===== src/rtl/trap_sequencer_pkg.sv =====
// Shared encodings for the trap sequencer and the machine-mode CSR unit.
package trap_sequencer_pkg;

  // XLEN width encoding: data width W = 1 << (XLEN + 4).
  localparam logic [1:0] XLEN_32B = 2'd1;
  localparam logic [1:0] XLEN_64B = 2'd2;

  // Exception codes written to mcause.
  localparam int MCAUSE_INSN_MISALIGNED  = 0;
  localparam int MCAUSE_INSN_FAULT       = 1;
  localparam int MCAUSE_ILLEGAL          = 2;
  localparam int MCAUSE_BREAKPOINT       = 3;
  localparam int MCAUSE_LOAD_MISALIGNED  = 4;
  localparam int MCAUSE_LOAD_FAULT       = 5;
  localparam int MCAUSE_STORE_MISALIGNED = 6;
  localparam int MCAUSE_STORE_FAULT      = 7;
  localparam int MCAUSE_ECALL_M          = 11;

  typedef enum logic [1:0] {
    ST_IDLE     = 2'd0,
    ST_FLUSH    = 2'd1,
    ST_COMMIT   = 2'd2,
    ST_REDIRECT = 2'd3
  } trap_state_e;

  typedef enum logic {
    KIND_EXC  = 1'b0,
    KIND_MRET = 1'b1
  } trap_kind_e;

endpackage


===== src/rtl/trap_sequencer.sv =====
// Trap entry/exit sequencer: arbitrates trap events, then walks
// FLUSH -> COMMIT -> REDIRECT around the machine-mode CSR file.
//
//   state       | meaning
//   ------------+-------------------------------------------------
//   ST_IDLE     | accepting events (E/M exc > mret > F/D exc)
//   ST_FLUSH    | stall + bubble F/D, D/E, E/M
//   ST_COMMIT   | stall, one CSR strobe (trap write or mret)
//   ST_REDIRECT | stall, fetch takes the redirect target
module trap_sequencer
  import trap_sequencer_pkg::*;
#(
  parameter logic [1:0] XLEN     = XLEN_64B,
  parameter int         MCAUSE_W = 4,
  localparam int        W        = 1 << (int'(XLEN) + 4)
) (
  input  logic                i_clk,
  input  logic                i_rst,
  input  logic                i_clk_en,
  input  logic                i_exc_valid_fd,
  input  logic [MCAUSE_W-1:0] i_exc_code_fd,
  input  logic [W-1:0]        i_exc_pc_fd,
  input  logic                i_exc_valid_em,
  input  logic [MCAUSE_W-1:0] i_exc_code_em,
  input  logic [W-1:0]        i_exc_pc_em,
  input  logic [W-1:0]        i_exc_addr_em,
  input  logic                i_mret_e,
  input  logic [W-1:0]        i_mtvec,
  input  logic [W-1:0]        i_mepc,
  output logic                o_busy,
  output logic                o_stall,
  output logic                o_flush,
  output logic                o_trap_we,
  output logic [W-1:0]        o_mepc_wr,
  output logic [W-1:0]        o_mcause_wr,
  output logic [W-1:0]        o_mtval_wr,
  output logic                o_mret_commit,
  output logic                o_redirect_valid,
  output logic [W-1:0]        o_redirect_pc
);

  trap_state_e state_q, state_d;
  trap_kind_e  kind_q, sel_kind;
  logic [W-1:0] epc_q, cause_q, tval_q;
  logic [W-1:0] sel_epc, sel_cause, sel_tval;
  logic         accept;
  logic         em_tval_en, fd_tval_en;

  // Faulting address is only meaningful for load/store misaligned/fault.
  assign em_tval_en = (i_exc_code_em >= MCAUSE_W'(MCAUSE_LOAD_MISALIGNED)) &&
                      (i_exc_code_em <= MCAUSE_W'(MCAUSE_STORE_FAULT));
  // Fetch-side faults report the faulting PC as tval.
  assign fd_tval_en = (i_exc_code_fd == MCAUSE_W'(MCAUSE_INSN_MISALIGNED)) ||
                      (i_exc_code_fd == MCAUSE_W'(MCAUSE_INSN_FAULT)) ||
                      (i_exc_code_fd == MCAUSE_W'(MCAUSE_BREAKPOINT));

  // State and captured trap record; reset aborts any sequence in flight.
  always_ff @(posedge i_clk) begin
    if (!i_rst) begin
      state_q <= ST_IDLE;
      kind_q  <= KIND_EXC;
      epc_q   <= '0;
      cause_q <= '0;
      tval_q  <= '0;
    end else if (i_clk_en) begin
      state_q <= state_d;
      if (accept) begin
        kind_q  <= sel_kind;
        epc_q   <= sel_epc;
        cause_q <= sel_cause;
        tval_q  <= sel_tval;
      end
    end
  end

  // Priority select, next state and state-decoded outputs.
  always_comb begin
    state_d          = state_q;
    accept           = 1'b0;
    sel_kind         = KIND_EXC;
    sel_epc          = '0;
    sel_cause        = '0;
    sel_tval         = '0;
    o_busy           = 1'b0;
    o_stall          = 1'b0;
    o_flush          = 1'b0;
    o_trap_we        = 1'b0;
    o_mret_commit    = 1'b0;
    o_redirect_valid = 1'b0;
    o_redirect_pc    = '0;
    o_mepc_wr        = '0;
    o_mcause_wr      = '0;
    o_mtval_wr       = '0;

    case (state_q)
      ST_IDLE: begin
        if (i_exc_valid_em) begin
          accept    = 1'b1;
          sel_epc   = i_exc_pc_em;
          sel_cause = {{(W-MCAUSE_W){1'b0}}, i_exc_code_em};
          sel_tval  = em_tval_en ? i_exc_addr_em : '0;
        end else if (i_mret_e) begin
          accept   = 1'b1;
          sel_kind = KIND_MRET;
        end else if (i_exc_valid_fd) begin
          accept    = 1'b1;
          sel_epc   = i_exc_pc_fd;
          sel_cause = {{(W-MCAUSE_W){1'b0}}, i_exc_code_fd};
          sel_tval  = fd_tval_en ? i_exc_pc_fd : '0;
        end
        if (accept) state_d = ST_FLUSH;
      end
      ST_FLUSH: begin
        state_d = ST_COMMIT;
        o_busy  = 1'b1;
        o_stall = 1'b1;
        o_flush = 1'b1;
      end
      ST_COMMIT: begin
        state_d       = ST_REDIRECT;
        o_busy        = 1'b1;
        o_stall       = 1'b1;
        o_trap_we     = i_clk_en && (kind_q == KIND_EXC);
        o_mret_commit = i_clk_en && (kind_q == KIND_MRET);
      end
      ST_REDIRECT: begin
        state_d          = ST_IDLE;
        o_busy           = 1'b1;
        o_stall          = 1'b1;
        o_redirect_valid = i_clk_en;
        // Direct mode only: no interrupts, so mtvec mode bits are dropped.
        if (i_clk_en) o_redirect_pc = (kind_q == KIND_EXC) ? (i_mtvec & ~W'(3))
                                                            : (i_mepc & ~W'(1));
      end
      default: state_d = ST_IDLE;
    endcase

    if (o_trap_we) begin
      o_mepc_wr   = epc_q;
      o_mcause_wr = cause_q;
      o_mtval_wr  = tval_q;
    end

    // Outputs are quiet for as long as reset is held, not just after the edge.
    if (!i_rst) begin
      o_busy           = 1'b0;
      o_stall          = 1'b0;
      o_flush          = 1'b0;
      o_trap_we        = 1'b0;
      o_mret_commit    = 1'b0;
      o_redirect_valid = 1'b0;
      o_redirect_pc    = '0;
      o_mepc_wr        = '0;
      o_mcause_wr      = '0;
      o_mtval_wr       = '0;
    end
  end

endmodule


===== config.mk =====
export PLATFORM = ihp-sg13g2
export DESIGN_NAME = trap_sequencer
export DESIGN_NICKNAME = d
export VERILOG_FILES = /design/src/rtl/trap_sequencer_pkg.sv /design/src/rtl/trap_sequencer.sv
export SDC_FILE = /design/constraint.sdc
export NUM_CORES = 1
export LEC_CHECK = 0
export BUFFER_PORTS_ARGS = -buffer_cell sg13g2_buf_2
export CAP_MARGIN = 5
export CORE_ASPECT_RATIO = 1.2
export CORE_MARGIN = 24
export CORE_UTILIZATION = 42
export DETAILED_ROUTE_END_ITERATION = 10
export PLACE_DENSITY = 0.8
export SYNTH_ARGS = -nofsm -noshare
export SYNTH_HDL_FRONTEND = slang
export SYNTH_SLANG_ARGS = --single-unit

===== constraint.sdc =====
create_clock -name i_clk -period 1.1 [get_ports i_clk]
set_clock_uncertainty 0.2 [all_clocks]
set_input_delay 0.055 -clock i_clk [delete_from_list [all_inputs] [get_ports i_clk]]
set_output_delay 0.055 -clock i_clk [all_outputs]
set_load 0.05 [all_outputs]

==> results.sh, run 1 <==
export IMPL_grt_max_degree=17
export IMPL_ys_seq_area_share_pct=42.0
export IMPL_num_fill_cells=876
export IMPL_synth_seq_cells=135
export IMPL_layout_drive_gt1_share_pct=46.8
export IMPL_cts_root_buf="buf_8"
export IMPL_synth_top_cell_area_share_pct=42.0
export IMPL_vias=14800
export IMPL_initial_core_util_pct=42.9
export IMPL_num_tap_cells=0
export IMPL_antennaDiodeCount=0
export IMPL_ys_flop_type="dfrbpq_1"
export IMPL_finalHoldViolations=3
export IMPL_finalSetupTns_ps=-127520
export IMPL_drt_iter0_drc=1924
export IMPL_fin_nets=2445
export IMPL_synth_comb_area_leader="compound AO/OA/AOI/OAI gates"
export IMPL_rsz0062_at_grt="yes"
export IMPL_hold_class="in -> reg"
export IMPL_grt_pass1_vias=13200
export IMPL_core_mm2=0.0367
export IMPL_ioPinCount=596
export IMPL_slew_headroom_pct=91.3
export IMPL_status="finished with violations"
export IMPL_critPathBufInv=5
export IMPL_hold_slack_ps=-154
export IMPL_fin_ws_ps=-536
export IMPL_crit_top_cell="buf_8"
export IMPL_synth_area_leaders="dfrbpq_1 42%, a21oi_1 11%, a22oi_1 9.0%"
export IMPL_cts_sinks=135
export IMPL_p_int_mw=13.0
export IMPL_area_growth_pct=105
export IMPL_num_rows=55
export IMPL_antenna_left=0
export IMPL_clk_pin_slew_ps=30
export IMPL_slew_viol_final=0
export IMPL_slowest_delay_ps=220
export IMPL_yosys_warnings=1
export IMPL_final_cell_count_no_fill=2116
export IMPL_syn_avg_cell_area_um2=14.9
export IMPL_critical_path_slowest_cell="dfrbpq_2"
export IMPL_grt_pass1_wl_um=123000
export IMPL_cp_max_fo=7
export IMPL_crit_path_start_kind="flop"
export IMPL_p_clk_share_pct=37.9
export IMPL_fp_dieW_um=225
export IMPL_crit_family="buffers and inverters"
export IMPL_cts_tree="done"
export IMPL_gp_congestion=0.717
export IMPL_worstPathRequired_ps=840
export IMPL_p_seq_share_pct=44.0
export IMPL_dp_slack_ps=-307
export IMPL_leakage_nw=812
export IMPL_crit_chain="buf_8 -> buf_1 -> buf_2 -> buf_4 -> nand2_1 -> a21oi_2 -> buf_8"
export IMPL_holdBufCountCts=205
export IMPL_portBuffers=531
export IMPL_crit_type="reg -> out"
export IMPL_multi_input_area_mm2=0.00751
export IMPL_synthXorXnorAreaFrac_pct=0.0922
export IMPL_p_sw_mw=3.92
export IMPL_finalCriticalPeriod_ps=1640
export IMPL_synth_simple_gate_area_share_pct=15.0
export IMPL_drtPass1Iterations=5
export IMPL_violations="negative hold slack, max-fanout violations, negative setup slack"
export IMPL_synth_distinct_cells=29
export IMPL_overflow=0
export IMPL_comb_power_share_pct=18.1
export IMPL_antenna_found_initial=0
export IMPL_netlist_instances=1058
export IMPL_setup_viol_count_final=334
export IMPL_vdd_drop_max_mv=14.0
export IMPL_grt_use_total_pct=19.5
export IMPL_htreeDepth=5
export IMPL_numCtsBuffers=49
export IMPL_critPathCaptureType="output pin"
export IMPL_wl_per_cell_um=46.8
export IMPL_hpwl_um=53200
export IMPL_place_inst=1838
export IMPL_swShare_pct=23.2
export IMPL_synth_compound_area_share_pct=28.1
export IMPL_via_per_inst=6.98
export IMPL_die_area_mm2=0.0585
export IMPL_die_h_um=260
export IMPL_regArea_mm2=0.00662
export IMPL_muxShareOfSynthArea_pct=0
export IMPL_clkLatencyLatePin_ps=360
export IMPL_cts_max_path_buffers=3
export IMPL_drc=0
export IMPL_power_density_mw_per_mm2=524
export IMPL_netlist_area_mm2=0.0158
export IMPL_drv_fanout=1
export IMPL_synth_area_leader_cell="dfrbpq_1"
export IMPL_wirelength_um=99000
export IMPL_maxCapViolCount=0
export IMPL_tightest_slew_ps=219
export IMPL_crit_arrival_ps=1380
export IMPL_fin_crit_sh_pct=149
export IMPL_max_freq_mhz=611
==> cells in the final DEF, fill, tap and decap left out, types with 2 or more instances in the layout <==
cell / instances
nor3_2: 5
and2_1: 2
a21oi_2: 76
buf_16: 38
a22oi_1: 131
buf_4: 23
nand2b_1: 2
inv_1: 10
nand2_1: 114
buf_1: 74
dfrbpq_2: 3
nor2_2: 2
tiehi: 135
nand2_2: 14
tielo: 61
dfrbpq_1: 132
o21ai_1: 134
dlygate4sd3_1: 203
buf_8: 306
a21oi_1: 120
and2_2: 132
buf_2: 386
nor2_1: 2
==> metrics by stage <==
stage	util (%)	total power, mW	instance area [µm²]
final	87.9	16.9	32300
after global routing	87.9	17.2	32300
after CTS	84.6	16.1	31100
after detailed placement	62.7	9.39	23000
after global placement	62.6	9.32	23000
after floorplan	-	8.64	17700
==> area by class of cell <==
| type | instances | share of cell area (%) |
|---|---|---|
| Clock inverter | 7 | 0.118 |
| Tie cell | 196 | 4.41 |
| Sequential cell | 135 | 20.5 |
| Multi-Input combinational cell | 742 | 23.3 |
| Timing Repair Buffer | 982 | 46.9 |
| Clock buffer | 49 | 4.66 |
| Inverter | 5 | 0.107 |
==> metal layers <==
metal	share of wire (%)	global-route usage (%)	up-vias	wire, µm
Metal2	43	48.0	7149	43000
Metal5	0.52	0.200	-	512
Metal3	38	26.4	1814	37600
Metal1	-	-	5699	-
Metal4	18	6.70	101	17900
==> synth_stat cells, drive strengths merged (3+ instances only) <==
cell type	n
inv	5
buf	174
nor2	4
a21oi	196
nor3	5
dfrbpq	135
and2	134
a22oi	131
o21ai	134
nand2	128
nand2b	3
==> path summary, 6_finish.rpt <==
path | startpoint | to | slack (ps) | depth (start not counted)
max | kind_q | o_redirect_pc[44] | -540 | 7
min | i_clk_en | state_q[1] | -150 | 5
max reg2reg | state_q[0] | epc_q[22] | -380 | 9
min reg2reg | epc_q[38] | epc_q[38] | 130 | 2
==> flip-flops by register name, summed over array words and instances, names as in the netlist <==
register and flops:
tval_q 64, cause_q 4, state_q 2, epc_q 64, kind_q 1
==> logic make-up (layout without fill, tap and decap cells) <==
family	count (synthesis)	in the layout
simple gates	280	280
buf+inv	179	1043
xor+xnor	1	1
compound gates	461	461
other cells	2	196
flops	135	135
==> worst reg2reg max path: stages (launching register included) <==
cell      delay, ps
dfrbpq_2        180
nand2b_2        110
buf_1           100
nor3_2          150
buf_8           130
buf_1           100
buf_8           100
buf_8            90
o21ai_1          90
a21oi_1          90
==> what timing repair did <==
item                                    CTS  global route
pin swaps                                 8            11
endpoints found under the setup margin  334           334
setup buffers                             9            11
hold endpoints to repair                135             5
gates resized for setup                 425           162
==> power groups by stage <==
stage	clock network, mW	registers (mW)	logic (mW)
6_report	6.41	7.43	3.05
5_1_grt	6.61	7.44	3.16
4_1_cts	6.20	7.37	2.55
3_5_place_dp	0	7.41	1.98
3_3_place_gp	0	7.40	1.92
2_1_floorplan	0	7.34	1.30
Power figures use the tool's default switching activity.
==> run 2, diff against run 1 <==
- BUFFER_PORTS_ARGS: -buffer_cell sg13g2_buf_2 -> -buffer_cell sg13g2_buf_4
- SETUP_SLACK_MARGIN: unset -> 0.15
==> results.sh, run 2 (synthesis results as in run 1) <==
export IMPL_status="finished with violations"
export IMPL_violations="negative hold slack, max-fanout violations, negative setup slack"
export IMPL_fin_ws_ps=-586
export IMPL_portBuffers=531
export IMPL_htreeDepth=5
export IMPL_cts_max_path_buffers=3
export IMPL_maxCapViolCount=0
export IMPL_slowest_delay_ps=200
export IMPL_antenna_found_initial=1
export IMPL_hold_class="in -> reg"
export IMPL_die_area_mm2=0.0585
export IMPL_dp_slack_ps=-224
export IMPL_grt_pass1_vias=13100
export IMPL_crit_chain="nand2b_2 -> nor3_2 -> buf_8 -> buf_16 -> buf_16 -> and2_2 -> buf_8"
export IMPL_layout_drive_gt1_share_pct=46.3
export IMPL_die_h_um=260
export IMPL_final_cell_count_no_fill=2152
export IMPL_power_density_mw_per_mm2=502
export IMPL_drtPass1Iterations=5
export IMPL_rsz0062_at_grt="yes"
export IMPL_clkLatencyLatePin_ps=370
export IMPL_antenna_left=0
export IMPL_cts_root_buf="buf_8"
export IMPL_finalHoldViolations=3
export IMPL_num_tap_cells=0
export IMPL_cts_tree="done"
export IMPL_hold_slack_ps=-214
export IMPL_vdd_drop_max_mv=16.1
export IMPL_vias=14800
export IMPL_setup_viol_count_final=334
export IMPL_core_mm2=0.0367
export IMPL_finalCriticalPeriod_ps=1690
export IMPL_overflow=0
export IMPL_initial_core_util_pct=42.9
export IMPL_area_growth_pct=118
export IMPL_max_freq_mhz=593
export IMPL_fp_dieW_um=225
export IMPL_grt_use_total_pct=20.4
export IMPL_fin_crit_sh_pct=153
export IMPL_final_common_cell="buf_4"
export IMPL_grt_max_degree=17
export IMPL_final_core_util_pct=93.7
export IMPL_cts_sinks=135
export IMPL_via_per_inst=6.89
export IMPL_critPathCaptureType="output pin"
export IMPL_grt_pass1_wl_um=127000
export IMPL_drc=0
export IMPL_worstPathRequired_ps=840
export IMPL_tightest_slew_ps=243
export IMPL_drv_fanout=1
export IMPL_cp_max_fo=6
export IMPL_crit_arrival_ps=1430
export IMPL_slew_headroom_pct=90.3
export IMPL_numCtsBuffers=49
export IMPL_gp_congestion=0.713
export IMPL_place_inst=1850
export IMPL_drt_iter0_drc=2169
export IMPL_slew_viol_final=0
export IMPL_holdBufCountCts=207
export IMPL_wirelength_um=101000
export IMPL_fin_nets=2480
export IMPL_num_rows=55
export IMPL_hpwl_um=56100
export IMPL_ioPinCount=596
export IMPL_finalSetupTns_ps=-144680
export IMPL_leakage_nw=735
export IMPL_wl_per_cell_um=47.1
export IMPL_crit_path_start_kind="flop"
export IMPL_clk_pin_slew_ps=30
export IMPL_most_common_layout_cells="359 x buf_4, 306 x buf_8, 207 x dlygate4sd3_1"
export IMPL_crit_type="reg -> out"
export IMPL_critical_path_slowest_cell="nor3_2"
export IMPL_top_regs="epc_q (64), tval_q (64), cause_q (4)"
-- run 2: changes by cell type in the layout (fill, tap and decap cells not counted), moves of 7 or more --
cell,before,now
buf_4,23,359
buf_2,386,54
buf_1,74,102
a21oi_1,120,111
a21oi_2,76,85
nand2_1,114,121
nand2_2,14,7
-- run 2: area by class of cell --
class                   instances  area (µm²)
flip-flops and latches        135        6620
inverters                       5        32.7
clock buffers                  49        1500
diodes                          1        5.44
repair buffers               1017       17300
clock inverters                 7        38.1
multi-input cells             742        7520
fillers                       726        2320
tie cells                     196        1420
-- run 2: critical path, delay by kind of cell (launching register included) --
kind                   cells  cell delay (ps)
buffers and inverters      4              440
and+or+nand+nor            3              440
DFF                        1              180
-- run 2: path summary, 6_finish.rpt --
kind	startpoint	to	slack (ps)	cells past startpoint
max	state_q[0]	o_mcause_wr[3]	-590	7
min	i_clk_en	state_q[0]	-210	4
max reg2reg	state_q[0]	tval_q[15]	-470	9
min reg2reg	tval_q[39]	tval_q[39]	140	2
-- run 2: routing by layer --
metal	global-route usage (%)	wire, µm
Metal2	52.3	45200
Metal3	26.3	37400
Metal4	6.52	18400
Metal5	0	288
-- run 2: report_power, final --
group          total (mW)  switching [mW]  internal (mW)
Clock                6.46            2.12           4.33
Combinational        3.38            1.66           1.72
Sequential           7.42           0.220           7.20
-- run 2: per-stage QoR --
stage          total power [mW]  area (µm²)
2_1_floorplan              8.69       18200
3_3_place_gp               9.58       26100
3_5_place_dp               9.65       26100
4_1_cts                    16.4       33400
5_1_grt                    17.6       34400
6_report                   17.3       34400
-- run 2: repair_timing --
action / in CTS / in global routing
gates resized for setup: 266 / 107
hold endpoints to repair: 135 / 4
cloned: 0 / 0
pin swaps: 4 / 13
endpoints found under the setup margin: 334 / 336
setup buffers: 16 / 22
==> run 3, diff against run 2 <==
- BUFFER_PORTS_ARGS: -buffer_cell sg13g2_buf_4 -> unset
- CORE_UTILIZATION: 42 -> 58
- DONT_BUFFER_PORTS: unset -> 1
- PLACE_DENSITY: 0.8 -> 0.79
- SKIP_LAST_GASP: unset -> 1
==> results.sh, run 3 <==
export IMPL_netlist_area_mm2=0.0158
export IMPL_hpwl_um=45600
export IMPL_yosys_warnings=1
export IMPL_initial_core_util_pct=59.0
export IMPL_cts_max_path_buffers=3
export IMPL_portBuffers=0
export IMPL_endpoint_type="primary output"
export IMPL_synth_commonest_cells="194 x a21oi_1, 135 x dfrbpq_1, 134 x and2_1, 134 x o21ai_1, 131 x a22oi_1"
export IMPL_ioPinCount=596
export IMPL_fp_dieW_um=198
export IMPL_num_rows=47
export IMPL_cts_root_buf="buf_8"
export IMPL_synth_top_cell_area_share_pct=42.0
export IMPL_synth_distinct_cells=29
export IMPL_syn_avg_cell_area_um2=14.9
export IMPL_synth_most_common_cell="a21oi_1"
export IMPL_grt_max_degree=137
export IMPL_crit_endpoint="o_mepc_wr[36]"
export IMPL_failed_stage="global routing"
export IMPL_die_h_um=229
export IMPL_htreeDepth=5
export IMPL_gp_congestion=0.735
export IMPL_netlist_instances=1058
export IMPL_status="stopped before the end"
export IMPL_dp_slack_ps=-206
export IMPL_ys_seq_area_share_pct=42.0
export IMPL_numCtsBuffers=49
export IMPL_run_stop_error="[ERROR DPL-0038] Utilization greater than 100%, impossible to legalize"
export IMPL_synth_area_leader_cell="dfrbpq_1"
export IMPL_synth_area_leaders="dfrbpq_1 42%, a21oi_1 11%, a22oi_1 9.0%"
export IMPL_cts_sinks=135
export IMPL_synth_seq_cells=135
export IMPL_placed_cell_area_mm2=0.0194
export IMPL_place_inst=1324
export IMPL_ys_flop_type="dfrbpq_1"
## run 3: cell counts after synthesis
Identical to the previous run, type by type.
## run 3: through the flow
stage	TNS (ps)	hold WS, ps
floorplan	-17670	-31.9
global placement	-28990	0.669
detailed placement	-36320	1.10
CTS	-109970	-371
## run 3: kinds of logic after synthesis
logic type	count (synthesis)	synth area share, %
AO/OA/AOI/OAI	461	28.1
AND/OR/NAND/NOR	280	15.0
XOR/XNOR	1	0.0922
buffers and inverters	179	14.8
other	2	0.0922
flip-flops	135	42.0
## run 3: what timing repair did
item	in CTS
gates cloned	0
endpoints found under the setup margin	334
hold buffers	168
hold endpoints to repair	135
setup buffers	23
gates resized for setup	145
pin swaps	31
==> run 4, diff against run 3 <==
- CORE_ASPECT_RATIO: 1.2 -> unset
- CORE_UTILIZATION: 58 -> 40
- PLACE_DENSITY: 0.79 -> unset
- PLACE_DENSITY_LB_ADDON: unset -> 0.15
- SETUP_SLACK_MARGIN: 0.15 -> unset
- clock period: 1.1 -> 1.4 ns (I/O delays scaled with it)
==> results.sh, run 4 (synthesis results as in run 1) <==
export IMPL_cp_max_fo=8
export IMPL_area_growth_pct=91.7
export IMPL_wirelength_um=71000
export IMPL_numCtsBuffers=49
export IMPL_violations="negative hold slack, max-fanout violations, negative setup slack"
export IMPL_die_h_um=246
export IMPL_rsz0062_at_grt="yes"
export IMPL_tightest_slew_ps=734
export IMPL_grt_pass1_vias=10000
export IMPL_vdd_drop_max_mv=6.89
export IMPL_fin_ws_ps=-209
export IMPL_globalRoutemetal3Util_pct=21.1
export IMPL_rrSetupSlack_ps=-90
export IMPL_cts_sinks=135
export IMPL_regArea_mm2=0.00662
export IMPL_slew_viol_final=0
export IMPL_drc=0
export IMPL_gp_congestion=0.715
export IMPL_num_fill_cells=1247
export IMPL_cts_tree="done"
export IMPL_grt_use_total_pct=13.0
export IMPL_crit_arrival_ps=1340
export IMPL_worstHoldStart="i_rst"
export IMPL_die_area_mm2=0.0607
export IMPL_htreeDepth=5
export IMPL_crit_type="reg -> out"
export IMPL_status="finished with violations"
export IMPL_grt_max_degree=137
export IMPL_finalHoldViolations=133
export IMPL_drv_fanout=3
export IMPL_layout_drive_gt1_share_pct=29.3
export IMPL_grt_pass1_wl_um=87200
export IMPL_ioPinCount=596
export IMPL_overflow=0
export IMPL_maxCapViolCount=0
export IMPL_wl_per_cell_um=40.2
export IMPL_hpwl_um=46800
export IMPL_portBuffers=0
export IMPL_max_freq_mhz=621
export IMPL_antenna_left=0
export IMPL_initial_core_util_pct=41.2
export IMPL_clk_pin_slew_ps=30
export IMPL_multi_input_area_mm2=0.00723
export IMPL_cts_max_path_buffers=3
export IMPL_whs_endpoint="tval_q[41]"
export IMPL_vias=11100
export IMPL_fin_nets=2092
export IMPL_core_mm2=0.0382
export IMPL_leakage_nw=986
export IMPL_grt_metal2_usage_pct=31.6
export IMPL_antenna_found_initial=0
export IMPL_r2r_start="state_q[0]"
export IMPL_slew_headroom_pct=70.7
export IMPL_metal4_usage_pct=0.494
export IMPL_top_regs="epc_q (64), tval_q (64), cause_q (4)"
export IMPL_finalSetupTns_ps=-35380
export IMPL_most_common_layout_cells="296 x buf_8, 205 x dlygate4sd3_1, 135 x tiehi"
export IMPL_clkLatencyLatePin_ps=370
export IMPL_drtPass1Iterations=5
export IMPL_setup_viol_count_final=308
export IMPL_num_rows=51
export IMPL_worstPathRequired_ps=1130
export IMPL_cts_root_buf="buf_8"
export IMPL_fin_crit_sh_pct=115
export IMPL_power_density_mw_per_mm2=428
export IMPL_hold_slack_ps=-385
export IMPL_finalCriticalPeriod_ps=1610
export IMPL_via_per_inst=6.28
export IMPL_hold_class="in -> reg"
export IMPL_drt_iter0_drc=1225
export IMPL_dp_slack_ps=-71.9
export IMPL_antennaDiodeCount=0
export IMPL_holdPathStages=2
export IMPL_crit_path_start_kind="flop"
export IMPL_final_common_cell="buf_8"
export IMPL_num_tap_cells=0
export IMPL_fp_dieW_um=246
export IMPL_r2r_cells=11
export IMPL_gr_max_usage_layer="Metal2"
export IMPL_r2r_end="epc_q[61]"
export IMPL_critPathCaptureType="output pin"
[run 4: worst max-delay path by stage]
stage,startpoint,endpoint,depth (start not counted)
3_5_place_dp,state_q[0],tval_q[40],8
5_1_grt,state_q[0],o_mepc_wr[43],7
6_report,state_q[0],o_mtval_wr[34],7
3_3_place_gp,state_q[0],o_mepc_wr[52],7
4_1_cts,state_q[0],o_mepc_wr[22],7
2_1_floorplan,state_q[1],o_redirect_pc[1],6
[run 4: worst max-delay path, cell delays in order, from the launching register on]
cell and delay, ps:
dfrbpq_1 180, nand2b_2 120, nor3_2 140, buf_8 140
buf_16 90, buf_16 70, and2_1 120, buf_8 100
[run 4: cell type report]
type | count | share of cell area, %
multi-input cells | 742 | 23.9
tie cells | 196 | 4.71
inverters | 5 | 0.150
repair buffers | 629 | 44.2
clock inverters | 7 | 0.126
clock buffers | 49 | 4.98
flip-flops and latches | 135 | 21.9
[run 4: metrics by stage]
step | instances | total power, mW | hold slack [ps] | cell area [µm²] | utilization [%]
final | 1763 | 12.9 | -385 | 30200 | 79.0
after global routing | 1763 | 13.3 | -345 | 30200 | 79.0
after CTS | 1689 | 12.1 | -362 | 26800 | 70.1
after detailed placement | 1447 | 6.86 | 15.4 | 21200 | 55.5
after global placement | 1444 | 6.82 | 9.30 | 21200 | 55.4
after floorplan | 1252 | 6.75 | -15.4 | 17200 | -
[run 4: layer usage]
metal / wire length [µm] / part of all wire, %
Metal2: 34900 / 49
Metal3: 31100 / 44
Metal4: 4860 / 6.9
Metal5: 121 / 0.17
[run 4: timing repair]
action	in CTS	in global routing
hold buffers	180	28
gates resized for setup	169	246
hold endpoints to repair	135	134
pin swaps	31	32
setup buffers	6	50
endpoints found under the setup margin	209	332
[run 4: where the power goes]
group          switching, mW  total, mW  internal [mW]
Sequential             0.131       5.79           5.66
Clock                   1.51       4.91           3.40
Combinational           1.00       2.22           1.22
